File: config.mk
export PLATFORM = asap7
export DESIGN_NAME = reg_dump_unit_flat
export DESIGN_NICKNAME = d
export VERILOG_FILES = /design/src/rtl/reg_dump_unit_if.sv /design/src/rtl/reg_dump_unit.sv /design/src/flat_wrapper.sv
export SDC_FILE = /design/constraint.sdc
export NUM_CORES = 1
export LEC_CHECK = 0
export BUFFER_PORTS_ARGS = -buffer_cell BUFx2_ASAP7_75t_R
export CAP_MARGIN = 20
export CORE_UTILIZATION = 35
export CORNER = BC
export DETAILED_ROUTE_END_ITERATION = 7
export PLACE_DENSITY = 0.64
export SLEW_MARGIN = 20
export SYNTH_ARGS = -nofsm -noshare
export SYNTH_HDL_FRONTEND = slang
export SYNTH_SLANG_ARGS = --single-unit
File: constraint.sdc
# times in ps, capacitances in fF
create_clock -name clock -period 195 [get_ports clock]
set_clock_uncertainty 5 [all_clocks]
set_input_delay 58.5 -clock clock [delete_from_list [all_inputs] [get_ports clock]]
set_output_delay 58.5 -clock clock [all_outputs]
set_load 2 [all_outputs]
File: src/rtl/reg_dump_unit_if.sv
// Record stream carried from the register dump engine to its consumer.
// A record moves on a cycle where out_valid and out_ready are both high.
interface reg_dump_unit_if #(
    parameter int DATA_W = 32
) ();
    logic              out_valid;
    logic              out_ready;
    logic [DATA_W-1:0] out_data;
    logic [5:0]        out_tag;
    logic              out_last;

    modport master (
        output out_valid,
        output out_data,
        output out_tag,
        output out_last,
        input  out_ready
    );

    modport slave (
        input  out_valid,
        input  out_data,
        input  out_tag,
        input  out_last,
        output out_ready
    );
endinterface

File: src/rtl/reg_dump_unit.sv
// Debug readout engine: streams a PC header followed by the masked GPRs in
// ascending index order, one record per handshake, through a spare RF read port.
module reg_dump_unit #(
    parameter int NUM_REGS = 32,
    parameter int DATA_W   = 32,
    parameter int ADDR_W   = 5
) (
    input  logic                clock,
    input  logic                reset_n,
    input  logic                start,
    input  logic [NUM_REGS-1:0] mask,
    input  logic [DATA_W-1:0]   pc_in,
    output logic [ADDR_W-1:0]   rf_rd_addr,
    input  logic [DATA_W-1:0]   rf_rd_data,
    reg_dump_unit_if.master     out_if,
    output logic                busy,
    output logic                done
);

    typedef enum logic [2:0] {
        IDLE,
        HEADER,
        SCAN,
        EMIT,
        DONE
    } state_e;

    localparam logic [5:0] PC_TAG = 6'h20;

    state_e              state_q;
    logic [NUM_REGS-1:0] mask_rem_q;
    logic [ADDR_W-1:0]   rf_rd_addr_q;
    logic                out_valid_q;
    logic [DATA_W-1:0]   out_data_q;
    logic [5:0]          out_tag_q;
    logic                out_last_q;
    logic                busy_q;
    logic                done_q;

    logic [ADDR_W-1:0]   low_idx;
    logic [NUM_REGS-1:0] mask_rem_d;
    logic                handshake;

    function automatic logic [ADDR_W-1:0] lowest_set(input logic [NUM_REGS-1:0] m);
        lowest_set = '0;
        for (int i = NUM_REGS - 1; i >= 0; i--) begin
            if (m[i]) lowest_set = ADDR_W'(i);
        end
    endfunction

    // rf_rd_addr_q already holds the index being read while in SCAN.
    always_comb begin
        low_idx    = lowest_set(mask_rem_q);
        mask_rem_d = mask_rem_q & ~(NUM_REGS'(1) << rf_rd_addr_q);
        handshake  = out_valid_q && out_if.out_ready;
    end

    // NOTE: sequential state uses non-blocking assignments so every register
    // samples pre-edge values; reset is asynchronous and clears all state.
    always_ff @(posedge clock or negedge reset_n) begin
        if (!reset_n) begin
            state_q      <= IDLE;
            mask_rem_q   <= '0;
            rf_rd_addr_q <= '0;
            out_valid_q  <= 1'b0;
            out_data_q   <= '0;
            out_tag_q    <= '0;
            out_last_q   <= 1'b0;
            busy_q       <= 1'b0;
            done_q       <= 1'b0;
        end else begin
            case (state_q)
                IDLE: begin
                    if (start) begin
                        mask_rem_q  <= mask;
                        out_data_q  <= pc_in;
                        out_tag_q   <= PC_TAG;
                        out_last_q  <= (mask == '0);
                        out_valid_q <= 1'b1;
                        busy_q      <= 1'b1;
                        state_q     <= HEADER;
                    end
                end

                HEADER, EMIT: begin
                    if (handshake) begin
                        out_valid_q <= 1'b0;
                        if (out_last_q) begin
                            busy_q  <= 1'b0;
                            done_q  <= 1'b1;
                            state_q <= DONE;
                        end else begin
                            rf_rd_addr_q <= low_idx;
                            state_q      <= SCAN;
                        end
                    end
                end

                SCAN: begin
                    out_data_q   <= rf_rd_data;
                    out_tag_q    <= 6'(rf_rd_addr_q);
                    out_last_q   <= (mask_rem_d == '0);
                    mask_rem_q   <= mask_rem_d;
                    rf_rd_addr_q <= '0;
                    out_valid_q  <= 1'b1;
                    state_q      <= EMIT;
                end

                DONE: begin
                    done_q  <= 1'b0;
                    state_q <= IDLE;
                end

                default: state_q <= IDLE;
            endcase
        end
    end

    assign rf_rd_addr       = rf_rd_addr_q;
    assign busy             = busy_q;
    assign done             = done_q;
    assign out_if.out_valid = out_valid_q;
    assign out_if.out_data  = out_data_q;
    assign out_if.out_tag   = out_tag_q;
    assign out_if.out_last  = out_last_q;

endmodule

File: src/flat_wrapper.sv
// flat-port wrapper written by rule: the top's interface ports become plain ports
module reg_dump_unit_flat 
#(
    parameter int NUM_REGS = 32,
    parameter int DATA_W   = 32,
    parameter int ADDR_W   = 5
)
  (clock, reset_n, start, mask, pc_in, rf_rd_addr, rf_rd_data, busy, done, out_if_out_valid, out_if_out_data, out_if_out_tag, out_if_out_last, out_if_out_ready);
  reg_dump_unit_if #(.DATA_W(DATA_W)) out_if_i ();
  input  logic clock;
  input  logic reset_n;
  input  logic start;
  input  logic [NUM_REGS-1:0] mask;
  input  logic [DATA_W-1:0] pc_in;
  output logic [ADDR_W-1:0] rf_rd_addr;
  input  logic [DATA_W-1:0] rf_rd_data;
  output logic busy;
  output logic done;
  output wire logic [$bits(out_if_i.out_valid)-1:0] out_if_out_valid;
  output wire logic [$bits(out_if_i.out_data)-1:0] out_if_out_data;
  output wire logic [$bits(out_if_i.out_tag)-1:0] out_if_out_tag;
  output wire logic [$bits(out_if_i.out_last)-1:0] out_if_out_last;
  input wire logic [$bits(out_if_i.out_ready)-1:0] out_if_out_ready;
  assign out_if_out_valid = out_if_i.out_valid;
  assign out_if_out_data = out_if_i.out_data;
  assign out_if_out_tag = out_if_i.out_tag;
  assign out_if_out_last = out_if_i.out_last;
  assign out_if_i.out_ready = out_if_out_ready;
  reg_dump_unit #(.NUM_REGS(NUM_REGS), .DATA_W(DATA_W), .ADDR_W(ADDR_W)) u_core (.clock(clock), .reset_n(reset_n), .start(start), .mask(mask), .pc_in(pc_in), .rf_rd_addr(rf_rd_addr), .rf_rd_data(rf_rd_data), .out_if(out_if_i), .busy(busy), .done(done));
endmodule
==> results.md, run 1 <==
Layout:
- The summed area of non-filler cells in the final layout is 115 sq um.
- The number of antenna diodes in the final layout is 0.
- In the final layout, the share of cells above drive strength 1 is 0.537.
- The finished layout holds 1105 standard cells, fillers aside.
- The layout net count is 1093.
- The share of the core filled with cells is 0.539.
- The area added between synthesis and finish is 52.5%.

Status:
- The flow ran to the end, but the final reports show violations.
- The checks that failed: negative setup slack.

Yosys:
- The post-synthesis adder-cell area fraction is 0.
- Of the total synthesized cell area, the portion taken by XOR and XNOR cells is 0.
- The largest area contributor in the synthesized netlist is DFFASRHQNx1.
- Counting distinct cell types in the post-synthesis netlist gives 37.
- The complex-gate fraction of the synthesized area is 0.302.
- Of the total synthesized cell area, the portion taken by AND, OR, NAND and NOR gates is 0.182.
- Of all flip-flops after synthesis, the portion carrying an async set or reset was 1.00.
- The share of the Yosys chip area taken by registers is 0.412.
- The most instantiated library cell after synthesis is INVx1.
- The post-synthesis register bit count is 82.
- The mean area per synthesized cell is 0.131 sq um.
- After technology mapping, the gate count stands at 577.
- By area the synthesized netlist is led by DFFASRHQNx1 41%, OA211x2 9.6%, NAND2x1 7.4%.
- For this run, the number of Yosys warnings is 1.
- The synthesized netlist occupies a cell area of 75.4 sq um.
- The primary flip-flop cell chosen by synthesis mapping is DFFASRHQNx1.
- The top-area cell type share of the netlist area is 0.412.
- After synthesis, the most frequently instantiated cells are 98 x INVx1, 82 x DFFASRHQNx1, 64 x NAND2x1.
- The combinational family with the most area after synthesis is compound AO/OA/AOI/OAI gates.

STA:
- Setup violations remaining at the end of the flow were counted as 66.
- The maximum achievable frequency is 4420 MHz.
- Adding up every negative setup slack in the final design gives -683 ps.
- Setup repair after global routing could not meet its margin everywhere.
- The number of hold violations in the final report was 0.
- At the pin with the least slew margin, the transition time is 85.6 ps.
- Headroom to the max-slew limit came out at 0.732.
- The final max-slew violation count is 0.
- After layout, the minimum clock period comes to 226 ps.
- Final hold analysis gives a worst-case slack of 12.6 ps.
- The final critical-path setup slack is -31.2 ps.
- The ratio of final minimum period to clock period is 1.16.

Min path:
- The class of the tightest hold or removal check is primary input to asynchronous set/reset pin.

Pwr:
- The share of total power dissipated in combinational logic is 0.668.
- The power share of the clock group is 0.086.
- In this run the power density over the cells is 44600 nW/um^2.
- The analysis attributes to net switching a power of 1.93 mW.
- The internal portion of the total power is 3.20 mW.
- The switching portion of total power is 0.376.
- The design draws 5.12 mW.
- The worst voltage drop across the vdd grid is 10500 uV.
- The sequential group share of total power is 0.246.
- The analysis attributes to cell leakage a power of 70.1 nW.

Floorplanning:
- In this run the core area contains 54 standard-cell rows.
- For this configuration, the core starts out at a cell density of 0.353.
- The core region is 213 sq um.
- The die width is 16.7 um.
- The vertical die dimension is 16.7 um.
- The number of top-level pins is 147.
- The floorplan die area is 278 sq um.

GRT:
- The first global-routing pass estimated 3510 um of wire.
- The global route total overflow is 0.
- Across every metal layer, demand over resource in global routing totals 0.0991.
- Entering global routing, the biggest net connects 23 pins.
- The number of global-route vias before repair is 6551.

Clocking:
- The TritonCTS clock tree is done.
- The number of clock sinks is 82.
- The maximum buffer depth of the clock tree is 2.
- The clock transition at the registers of the reported paths is 20 ps.
- The clock root buffer is BUFx4.
- The H-tree generated during clock tree synthesis spans 3 levels.
- At the later pin of the worst-skew pair, clock insertion delay measures 48 ps.
- Buffers inserted to repair hold after CTS numbered 0.
- The number of clock buffers added by TritonCTS is 9.

Setup path:
- STA classifies the critical path startpoint as a flop.
- The category of the worst setup path capture point is a flop.
- The critical path arrival is 256 ps.
- The data required time at the worst endpoint is 225 ps.
- In this run the worst path has a maximum fanout of 7.
- The critical path class is flop to flop.

Route:
- The number of DRC markers after the initial detailed-route iteration is 145.
- The detailed-routed wire length on M4 is 274 um.
- The number of optimization iterations in the first detailed-route pass is 3.
- After detailed routing, the number of vias per cell comes to 6.56.
- The M3 wire length is 1140 um.
- For this block, the via count after detailed routing is 7245.
- Once detail routing completed, the nets flagged for antenna violations numbered 0.
- The wire length on M2 is 879 um.
- The detail-routed net length per standard cell is 2.12 um.
- After detailed routing, the total wire length is 2350 um.
- The post-detailed-route DRC marker count is 0.

Placement:
- The routability-driven placement congestion ratio is 0.585.
- Summed over all nets, the half-perimeter wirelength after detailed placement is 1600 um.
- The setup slack at placement is -40.9 ps.
- Buffers placed on the I/O ports in this run total 146.
- The number of placed instances with taps included is 1013.
- The placed instance area is 103 sq um.

Job:
- Max-cap violations in this run came to 0.
-- critical path: stages (launching register included) --
cell         delay, ps
DFFASRHQNx1         48
BUFx6f              20
NOR2x2              12
BUFx3               14
AND3x1              22
OA21x2              18
OA211x2             20
AND4x1              23
AO21x1              14
AO21x2              15
-- flip-flops by register name, indices dropped and copies added, names as in the netlist --
register / count
u_core.out_if.out_last: 1
u_core.rf_rd_addr: 5
u_core.mask_rem_q: 32
u_core.busy: 1
u_core.out_if.out_tag: 6
u_core.out_if.out_valid: 1
u_core.out_if.out_data: 32
u_core.state_q: 3
u_core.done: 1
-- power by group through the flow --
stage | registers, mW | clock network [mW] | logic (mW)
3_5_place_dp | 1.28 | 0 | 2.86
6_report | 1.26 | 0.440 | 3.42
3_3_place_gp | 1.28 | 0 | 2.85
2_1_floorplan | 1.29 | 0 | 2.02
4_1_cts | 1.26 | 0.446 | 3.27
5_1_grt | 1.28 | 0.465 | 3.54
-- layout by cell type (no fill, tap or decap), types with 4 or more instances in the layout --
master       instances
BUFx3              153
BUFx2              142
INVx1               88
DFFASRHQNx1         82
TIEHIx1             82
OA211x2             62
NAND2x1             58
BUFx6f              54
AO21x1              53
OA21x2              42
AOI21x1             28
AND4x1              17
AND2x2              15
AND3x1              13
OAI21x1             10
BUFx4               10
INVx2                9
OR4x1                9
NOR2x1               6
NAND2x2              6
OAI22x1              5
AND2x4               5
AND4x2               4
-- what timing repair did --
item                                    4_1_cts  5_1_grt
pin swaps                                    33       34
gates cloned                                 17        4
endpoints found under the setup margin       80       82
resized for setup                            86       33
setup buffers                                44       15
-- layer usage --
| layer | GRT usage | vias up |
|---|---|---|
| M1 | - | 2733 |
| M2 | 0.238 | 3904 |
| M3 | 0.197 | 533 |
| M4 | 0.0258 | 73 |
| M5 | 0.0231 | 2 |
| M6 | 0 | 0 |
| M7 | 0 | - |
-- cell type report --
cell class	instances	area (sq um)
well taps	108	3.15
clock inverters	3	0.248
inverters	103	4.96
clock buffers	12	1.56
tie cells	82	3.59
flip-flops and latches	82	31.1
fillers	1145	98.4
repair buffers	355	32.7
multi-input cells	360	37.6
-- final timing paths --
| path | from | end | slack, ps | cells after the start |
|---|---|---|---|---|
| worst max-delay path | u_core.rf_rd_addr[0] | u_core.out_if.out_last | -31 | 9 |
| worst min-delay path | reset_n | u_core.out_if.out_data[8] | 13 | 1 |
| worst max register to register | u_core.rf_rd_addr[0] | u_core.out_if.out_last | -31 | 9 |
| worst min register to register | u_core.out_if.out_tag[1] | u_core.out_if.out_tag[1] | 34 | 1 |
| max in group asynchronous | reset_n | u_core.mask_rem_q[15] | 112 | 2 |
| min in group clock | rf_rd_data[5] | u_core.out_if.out_data[5] | 16 | 2 |
-- logic make-up (layout without fill, tap and decap cells) --
| logic type | count (synthesis) | after routing |
|---|---|---|
| other | 1 | 82 |
| buffers and inverters | 138 | 473 |
| AO/OA/AOI/OAI | 211 | 211 |
| AND/OR/NAND/NOR | 145 | 149 |
| flip-flops | 82 | 82 |
Power figures use the tool's default switching activity.
==> inputs of run 2 (changes only) <==
--- a/config.mk
+++ b/config.mk
@@ -11,6 +11,7 @@
 export CORNER = BC
 export DETAILED_ROUTE_END_ITERATION = 7
 export PLACE_DENSITY = 0.64
+export SETUP_SLACK_MARGIN = 40.0
 export SLEW_MARGIN = 20
 export SYNTH_ARGS = -nofsm -noshare
 export SYNTH_HDL_FRONTEND = slang
==> results.md, run 2 (synthesized netlist as in run 1, its figures left out) <==
Status:
- The run finished, with violations left.
- The final reports fail on negative setup slack.

Job:
- The max capacitance violation total came to 0 (unchanged).

Route:
- The post-route antenna net violation count came to 0 (unchanged).
- The post-detailed-route DRC marker count is 0 (unchanged).
- The via density per instance came to 6.58 (+0.43%).
- The number of optimization iterations in the first detailed-route pass is 4 (+1).
- The number of DRC markers after the initial detailed-route iteration is 162 (+12%).
- The wire length after detailed routing was 2200 um (-6.3%).
- The number of vias after detailed routing is 7138 (-1.5%).
- The detail-routed net length per standard cell is 2.03 um (-4.5%).

Setup path:
- STA classifies the critical path startpoint as a flop.
- The gate family responsible for the most delay along the worst path is simple AND/OR/NAND/NOR gates.
- The critical path starts at u_core.rf_rd_addr[2].
- Among the stages of the critical path, the cell type that occurs most often is AND4x1.
- The data required time at the worst endpoint was 226 ps (about the same).
- By startpoint and endpoint, the worst setup path is classified as flop to flop.
- The category of the worst setup path capture point is a flop.
- The cell count of the worst reg-to-reg path is 9 (unchanged).
- The slack of the worst reg-to-reg path came to -32 ps (about the same).
- The startpoint of the lowest-slack register-to-register path is u_core.rf_rd_addr[2].
- The critical path arrival was 258 ps (+2 ps).
- Among all stages on the critical path, the largest delay is contributed by DFFASRHQNx1.
- The buffers plus inverters on the worst setup path was 2 (unchanged).
- The endpoint identified for the worst register-to-register timing path is u_core.out_if.out_last.
- The peak fanout along the critical path was 8 (+1).
- The worst stage delay on the critical path was 48 ps (about the same).
- The critical path goes through BUFx6f -> INVx8 -> AND3x4 -> AO21x2 -> AND4x1 -> AND4x1 -> AND4x1 -> AO21x1 -> AO21x2.

Layout:
- The number of diodes is 0 (unchanged).
- The library cells used most frequently in the layout, excluding fill and tap cells, are 172 x BUFx3, 101 x BUFx2, 82 x INVx1, 82 x DFFASRHQNx1, 82 x TIEHIx1.
- The summed area of non-filler cells in the final layout is 115 sq um (-0.27%).
- The proportion of layout cells with a drive suffix above 1 is 0.531 (-0.00587).
- The layout net count is 1071 (-2.0%).
- The library cell used most frequently in the layout, excluding fill and tap cells, is BUFx3.
- From synthesis to final layout, the design area changed by 52.0%.
- The final-layout fill cell count is 1172 (+2.4%).

GRT:
- The pin count of the biggest net entering global routing is 24 (+4.3%).
- The global-route usage over all layers came to 0.0949 (-0.00416).
- The global-route wire length before repair is 3350 um (-4.3%).
- The number of global-route vias before repair is 6582 (+0.47%).
- The global route total overflow came to 0 (unchanged).

Pwr:
- The power share of the clock group is 0.079 (-0.007).
- The total leakage power is 70.9 nW (+1.1%).
- The total power divided by cell area is 44500 nW/um^2 (-0.28%).
- The switching power summed over all nets came to 1.91 mW (-0.78%).
- The sequential group share of total power is 0.248 (+0.002).
- The total internal power is 3.18 mW (-0.41%).
- The worst voltage drop across the vdd grid was 8580 uV (-18%).
- The post-route total power is 5.10 mW (-0.55%).
- The combinational power share is 0.673 (+0.005).
- The switching portion of total power came to 0.375 (-0.000862).

Placement:
- The setup slack at placement is -44.5 ps (-3.61 ps).
- The routability-driven placement congestion ratio is 0.594 (+1.6%).
- The detailed placement HPWL is 1570 um (-2.2%).
- The port buffer count is 146 (unchanged).
- The placed instance area came to 102 sq um (-0.91%).

Clocking:
- The source-to-sink clock delay at the later pin of the worst-skew pair is 49 ps (about the same).
- The number of clock sinks is 82 (unchanged).
- The clock transition at the registers of the reported paths is 23 ps (+3 ps).
- The maximum level of the CTS H-tree is 3 (unchanged).
- The cell sitting at the root of the clock tree is a BUFx4.
- The maximum buffer depth of the clock tree is 2 (unchanged).
- The clock buffer count from CTS was 9 (unchanged).
- The count of hold buffers inserted by post-cts repair is 0 (unchanged).
- The TritonCTS clock tree is done.

Floorplanning:
- The initial core utilization is 0.353 (unchanged).
- The number of cell rows is 54 (unchanged).
- The core box area is 213 sq um (unchanged).
- The die width is 16.7 um (unchanged).
- The number of top-level pins is 147 (unchanged).
- The vertical die dimension is 16.7 um (unchanged).
- The floorplan die area is 278 sq um (unchanged).

STA:
- The final max-slew violation count is 0 (unchanged).
- The final critical delay including setup and external delays is 227 ps (+1.14 ps).
- The final critical-path setup slack is -32.3 ps (-1.14 ps).
- Setup repair after global routing could not meet its margin everywhere.
- The final hold slack came to 13.6 ps (+0.964 ps).
- The number of failing setup endpoints in the final timing report is 82 (+24%).
- The maximum achievable frequency came to 4400 MHz (-0.50%).
- The normalized max-slew margin is 0.748 (+0.0152).
- The ratio of final minimum period to clock period is 1.17 (+0.00582).
- The summed negative setup slack over all endpoints is -565 ps (+117 ps).
- The slew at the pin closest to its max-slew limit was 80.7 ps (-4.88 ps).
- The number of hold violations in the final report is 0 (unchanged).

Min path:
- The class of the tightest hold or removal check is primary input to asynchronous set/reset pin.
## run 2: changes by cell type in the layout (fill, tap and decap cells not counted), moves of 6 or more
cell	change
INVx2	+6
BUFx6f	-8
BUFx2	-41
BUFx12f	+10
INVx1	-6
BUFx3	+19
## run 2: power groups by stage
stage	Sequential, mW	Combinational (mW)	Clock (mW)
after floorplan	1.30	2.13	0
after global placement	1.28	2.83	0
after detailed placement	1.28	2.84	0
after CTS	1.26	3.33	0.404
after global routing	1.28	3.56	0.423
final	1.26	3.43	0.401
## run 2: repair_timing
item / 4_1_cts / 5_1_grt
setup buffers: 45 / 10
resized for setup: 129 / 16
pin swaps: 51 / 17
endpoints found under the setup margin: 126 / 128
cloned: 13 / 0
## run 2: area by class of cell
| type | count | area (sq um) | area share |
|---|---|---|---|
| clock buffers | 11 | 1.17 | 0.0102 |
| clock inverters | 5 | 0.437 | 0.00382 |
| inverters | 103 | 5.04 | 0.0440 |
| multi-input cells | 357 | 37.1 | 0.324 |
| flip-flops and latches | 82 | 31.1 | 0.271 |
| well taps | 108 | 3.15 | 0.0275 |
| tie cells | 82 | 3.59 | 0.0313 |
| repair buffers | 336 | 33.0 | 0.288 |
## run 2: stage by stage
stage,util,cells
floorplan,-,658
global placement,0.477,1000
detailed placement,0.477,1000
CTS,0.531,1074
global route,0.537,1084
finish,0.537,1084
## run 2: layer usage
layer,track usage,vias up,wire (um),part of all wire
M1,-,2683,-,-
M7,0,-,0,0
M2,0.219,3866,825,0.38
M3,0.184,477,1050,0.48
M5,0.0366,0,122,0.055
M6,0,0,0,0
M4,0.0261,112,201,0.091
## run 2: worst register-to-register path: cells and delay by family, from the launching register on
| family | cells | stage delay (ps) |
|---|---|---|
| buffers and inverters | 2 | 32 |
| AO/OA/AOI/OAI | 3 | 44 |
| flip-flops | 1 | 48 |
| AND/OR/NAND/NOR | 4 | 85 |
## run 2: worst max-delay path by stage
stage	endpoint	slack [ps]	cells past startpoint
finish	u_core.out_if.out_last	-32	9
detailed placement	u_core.out_if.out_last	-44	8
global route	u_core.out_if.out_last	-37	9
floorplan	u_core.rf_rd_addr[1]	-27	8
CTS	u_core.out_if.out_last	-29	9
global placement	u_core.out_if.out_last	-44	8
==> inputs of run 3 (changes only) <==
--- a/config.mk
+++ b/config.mk
@@ -9,6 +9,7 @@
 export CAP_MARGIN = 20
 export CORE_UTILIZATION = 35
 export CORNER = BC
+export CTS_BUF_LIST = BUFx4_ASAP7_75t_R
 export DETAILED_ROUTE_END_ITERATION = 7
 export PLACE_DENSITY = 0.64
 export SETUP_SLACK_MARGIN = 40.0
==> results.md, run 3 (synthesized netlist as in run 1, its figures left out) <==
Layout:
- The summed area of non-filler cells in the final layout is 116 sq um (+0.83%).
- The library cell used most frequently in the layout, excluding fill and tap cells, is BUFx3.
- The number of diodes is 0 (unchanged).
- The post-route non-filler standard cell count is 1088 (+0.37%).
- The layout net count is 1075 (+0.37%).
- The final-layout fill cell count is 1150 (-1.9%).
- In the layout the commonest cells are 169 x BUFx3, 100 x BUFx2, 84 x INVx1.
- The proportion of layout cells with a drive suffix above 1 is 0.530 (-0.00115).
- The area added between synthesis and finish is 53.3%.

Clocking:
- The count of hold buffers inserted by post-cts repair is 0 (unchanged).
- The source-to-sink clock delay at the later pin of the worst-skew pair is 49 ps (about the same).
- The maximum level of the CTS H-tree is 3 (unchanged).
- The clock root buffer is BUFx4.
- The clock transition at the registers of the reported paths is 20 ps (-3 ps).
- The number of clock sinks is 82 (unchanged).
- The clock buffer count from CTS is 9 (unchanged).
- The maximum buffer depth of the clock tree is 2 (unchanged).
- TritonCTS built the clock tree.

Setup path:
- The data required time at the worst endpoint is 226 ps (about the same).
- The worst setup path is launched from a flop.
- The critical path arrival is 259 ps (about the same).
- The slack of the worst reg-to-reg path is -33 ps (about the same).
- The cell count of the worst reg-to-reg path came to 9 (unchanged).
- The startpoint of the lowest-slack register-to-register path is u_core.rf_rd_addr[2].
- The peak fanout along the critical path is 8 (unchanged).
- STA classifies the critical path endpoint as a flop.
- The critical path class is flop to flop.
- The reg-to-reg endpoint is u_core.out_if.out_last.

Route:
- The number of DRC markers after the initial detailed-route iteration was 165 (+1.9%).
- The detailed-routed wire length on M4 is 206 um (+2.5%).
- The post-detailed-route DRC marker count is 0 (unchanged).
- The via density per instance is 6.51 (-1.1%).
- The wire length after detailed routing came to 2230 um (+1.5%).
- The M3 wire length is 1070 um (+2.0%).
- The number of vias after detailed routing is 7082 (-0.78%).
- The post-route antenna net violation count is 0 (unchanged).
- The top routing layer in use is M5.
- The number of optimization iterations in the first detailed-route pass came to 4 (unchanged).
- The detail-routed net length per standard cell was 2.05 um (+1.1%).
- The wire length on M2 was 832 um (+0.85%).

Floorplanning:
- The core box area is 213 sq um (unchanged).
- The die width is 16.7 um (unchanged).
- The initial core utilization is 0.353 (unchanged).
- The number of top-level pins is 147 (unchanged).
- The floorplan die area is 278 sq um (unchanged).
- The vertical die dimension is 16.7 um (unchanged).
- The number of cell rows is 54 (unchanged).

Pwr:
- The switching portion of total power is 0.373 (-0.00163).
- The total power divided by cell area is 44800 nW/um^2 (+0.75%).
- The worst voltage drop across the vdd grid came to 8580 uV (about the same).
- The power share of the clock group was 0.075 (-0.004).
- The total leakage power is 72.7 nW (+2.6%).
- The switching power summed over all nets is 1.93 mW (+1.1%).
- The combinational power share came to 0.682 (+0.009).
- The total internal power is 3.24 mW (+1.8%).
- The sequential group share of total power is 0.244 (-0.004).

GRT:
- The global-route usage over all layers came to 0.0969 (+0.00201).
- The global route total overflow is 0 (unchanged).
- The global-route wire length before repair came to 3410 um (+1.6%).
- The pin count of the biggest net entering global routing is 24 (unchanged).
- The number of global-route vias before repair was 6564 (-0.27%).

STA:
- The ratio of final minimum period to clock period is 1.17 (+0.00225).
- The number of hold violations in the final report is 0 (unchanged).
- The slew at the pin closest to its max-slew limit is 80.5 ps (-0.279 ps).
- The final max-slew violation count is 0 (unchanged).
- The final critical delay including setup and external delays came to 228 ps (+0.438 ps).
- The normalized max-slew margin is 0.749 (+0.000871).
- Setup repair after global routing could not meet its margin everywhere.
- The number of failing setup endpoints in the final timing report was 82 (unchanged).
- The maximum achievable frequency is 4390 MHz (-0.19%).
- The final hold slack is 14.4 ps (+0.825 ps).
- The final critical-path setup slack is -32.8 ps (-0.438 ps).

Job:
- The max capacitance violation total was 0 (unchanged).

Status:
- The flow ran to the end, but the final reports show violations.
- The checks that failed: negative setup slack.

Placement:
- The port buffer count is 146 (unchanged).
- The detailed placement HPWL is 1570 um (unchanged).
- The setup slack at placement is -44.5 ps (unchanged).
- The routability-driven placement congestion ratio was 0.594 (unchanged).
- The number of placed instances with taps included is 1000 (unchanged).
- The placed instance area came to 102 sq um (unchanged).

Min path:
- The class of the tightest hold or removal check is primary input to asynchronous set/reset pin.
run 3: cell types whose count changed in the layout (fill, tap and decap cells not counted), sizes merged:
cell  change
INV       +1
AND4      -1
BUF       +4
run 3: worst max path at each step:
stage                     startpoint                      to  slack, ps  cells past startpoint
4_1_cts         u_core.rf_rd_addr[2]  u_core.out_if.out_last        -29                      9
3_3_place_gp                mask[14]  u_core.out_if.out_last        -44                      8
2_1_floorplan  u_core.mask_rem_q[30]    u_core.rf_rd_addr[1]        -27                      8
5_1_grt         u_core.rf_rd_addr[2]  u_core.out_if.out_last        -37                      9
6_report        u_core.rf_rd_addr[2]  u_core.out_if.out_last        -33                      9
3_5_place_dp                mask[14]  u_core.out_if.out_last        -44                      8
run 3: critical path: stages (launching register included):
cell,delay [ps]
DFFASRHQNx1,48
BUFx6f,21
INVx8,8
AND3x4,22
AO21x2,16
AND4x1,20
AND4x1,21
AND4x1,21
AO21x1,14
AO21x2,14
run 3: cell type report:
| class | count | area [sq um] | share of cell area |
|---|---|---|---|
| Multi-Input combinational cell | 356 | 37.0 | 0.320 |
| Timing Repair Buffer | 341 | 34.2 | 0.296 |
| Sequential cell | 82 | 31.1 | 0.269 |
| Inverter | 103 | 5.02 | 0.0434 |
| Tie cell | 82 | 3.59 | 0.0310 |
| Tap cell | 108 | 3.15 | 0.0273 |
| Clock buffer | 10 | 1.02 | 0.00883 |
| Clock inverter | 6 | 0.496 | 0.00429 |
run 3: per-stage QoR:
stage          utilization  power, mW  TNS (ps)
2_1_floorplan            -       3.43      -140
3_3_place_gp         0.477       4.11     -1023
3_5_place_dp         0.477       4.12     -1014
4_1_cts              0.535       5.07      -510
5_1_grt              0.542       5.35     -1166
6_report             0.542       5.18      -921
run 3: what timing repair did:
item | 4_1_cts | 5_1_grt
pin swaps | 65 | 20
gates resized for setup | 143 | 15
cloned | 16 | 2
setup endpoints to repair | 126 | 128
setup buffers | 46 | 8
run 3: power groups by stage:
stage / clock (mW) / sequential, mW / combinational, mW
6_report: 0.387 / 1.26 / 3.53
5_1_grt: 0.409 / 1.28 / 3.66
4_1_cts: 0.390 / 1.26 / 3.43
3_5_place_dp: 0 / 1.28 / 2.84
3_3_place_gp: 0 / 1.28 / 2.83
2_1_floorplan: 0 / 1.30 / 2.13
run 3: metal layers:
metal	track usage	vias to the layer above
M2	0.222	3807
M7	0	-
M1	-	2688
M6	0	0
M4	0.0263	111
M3	0.190	476
M5	0.0367	0
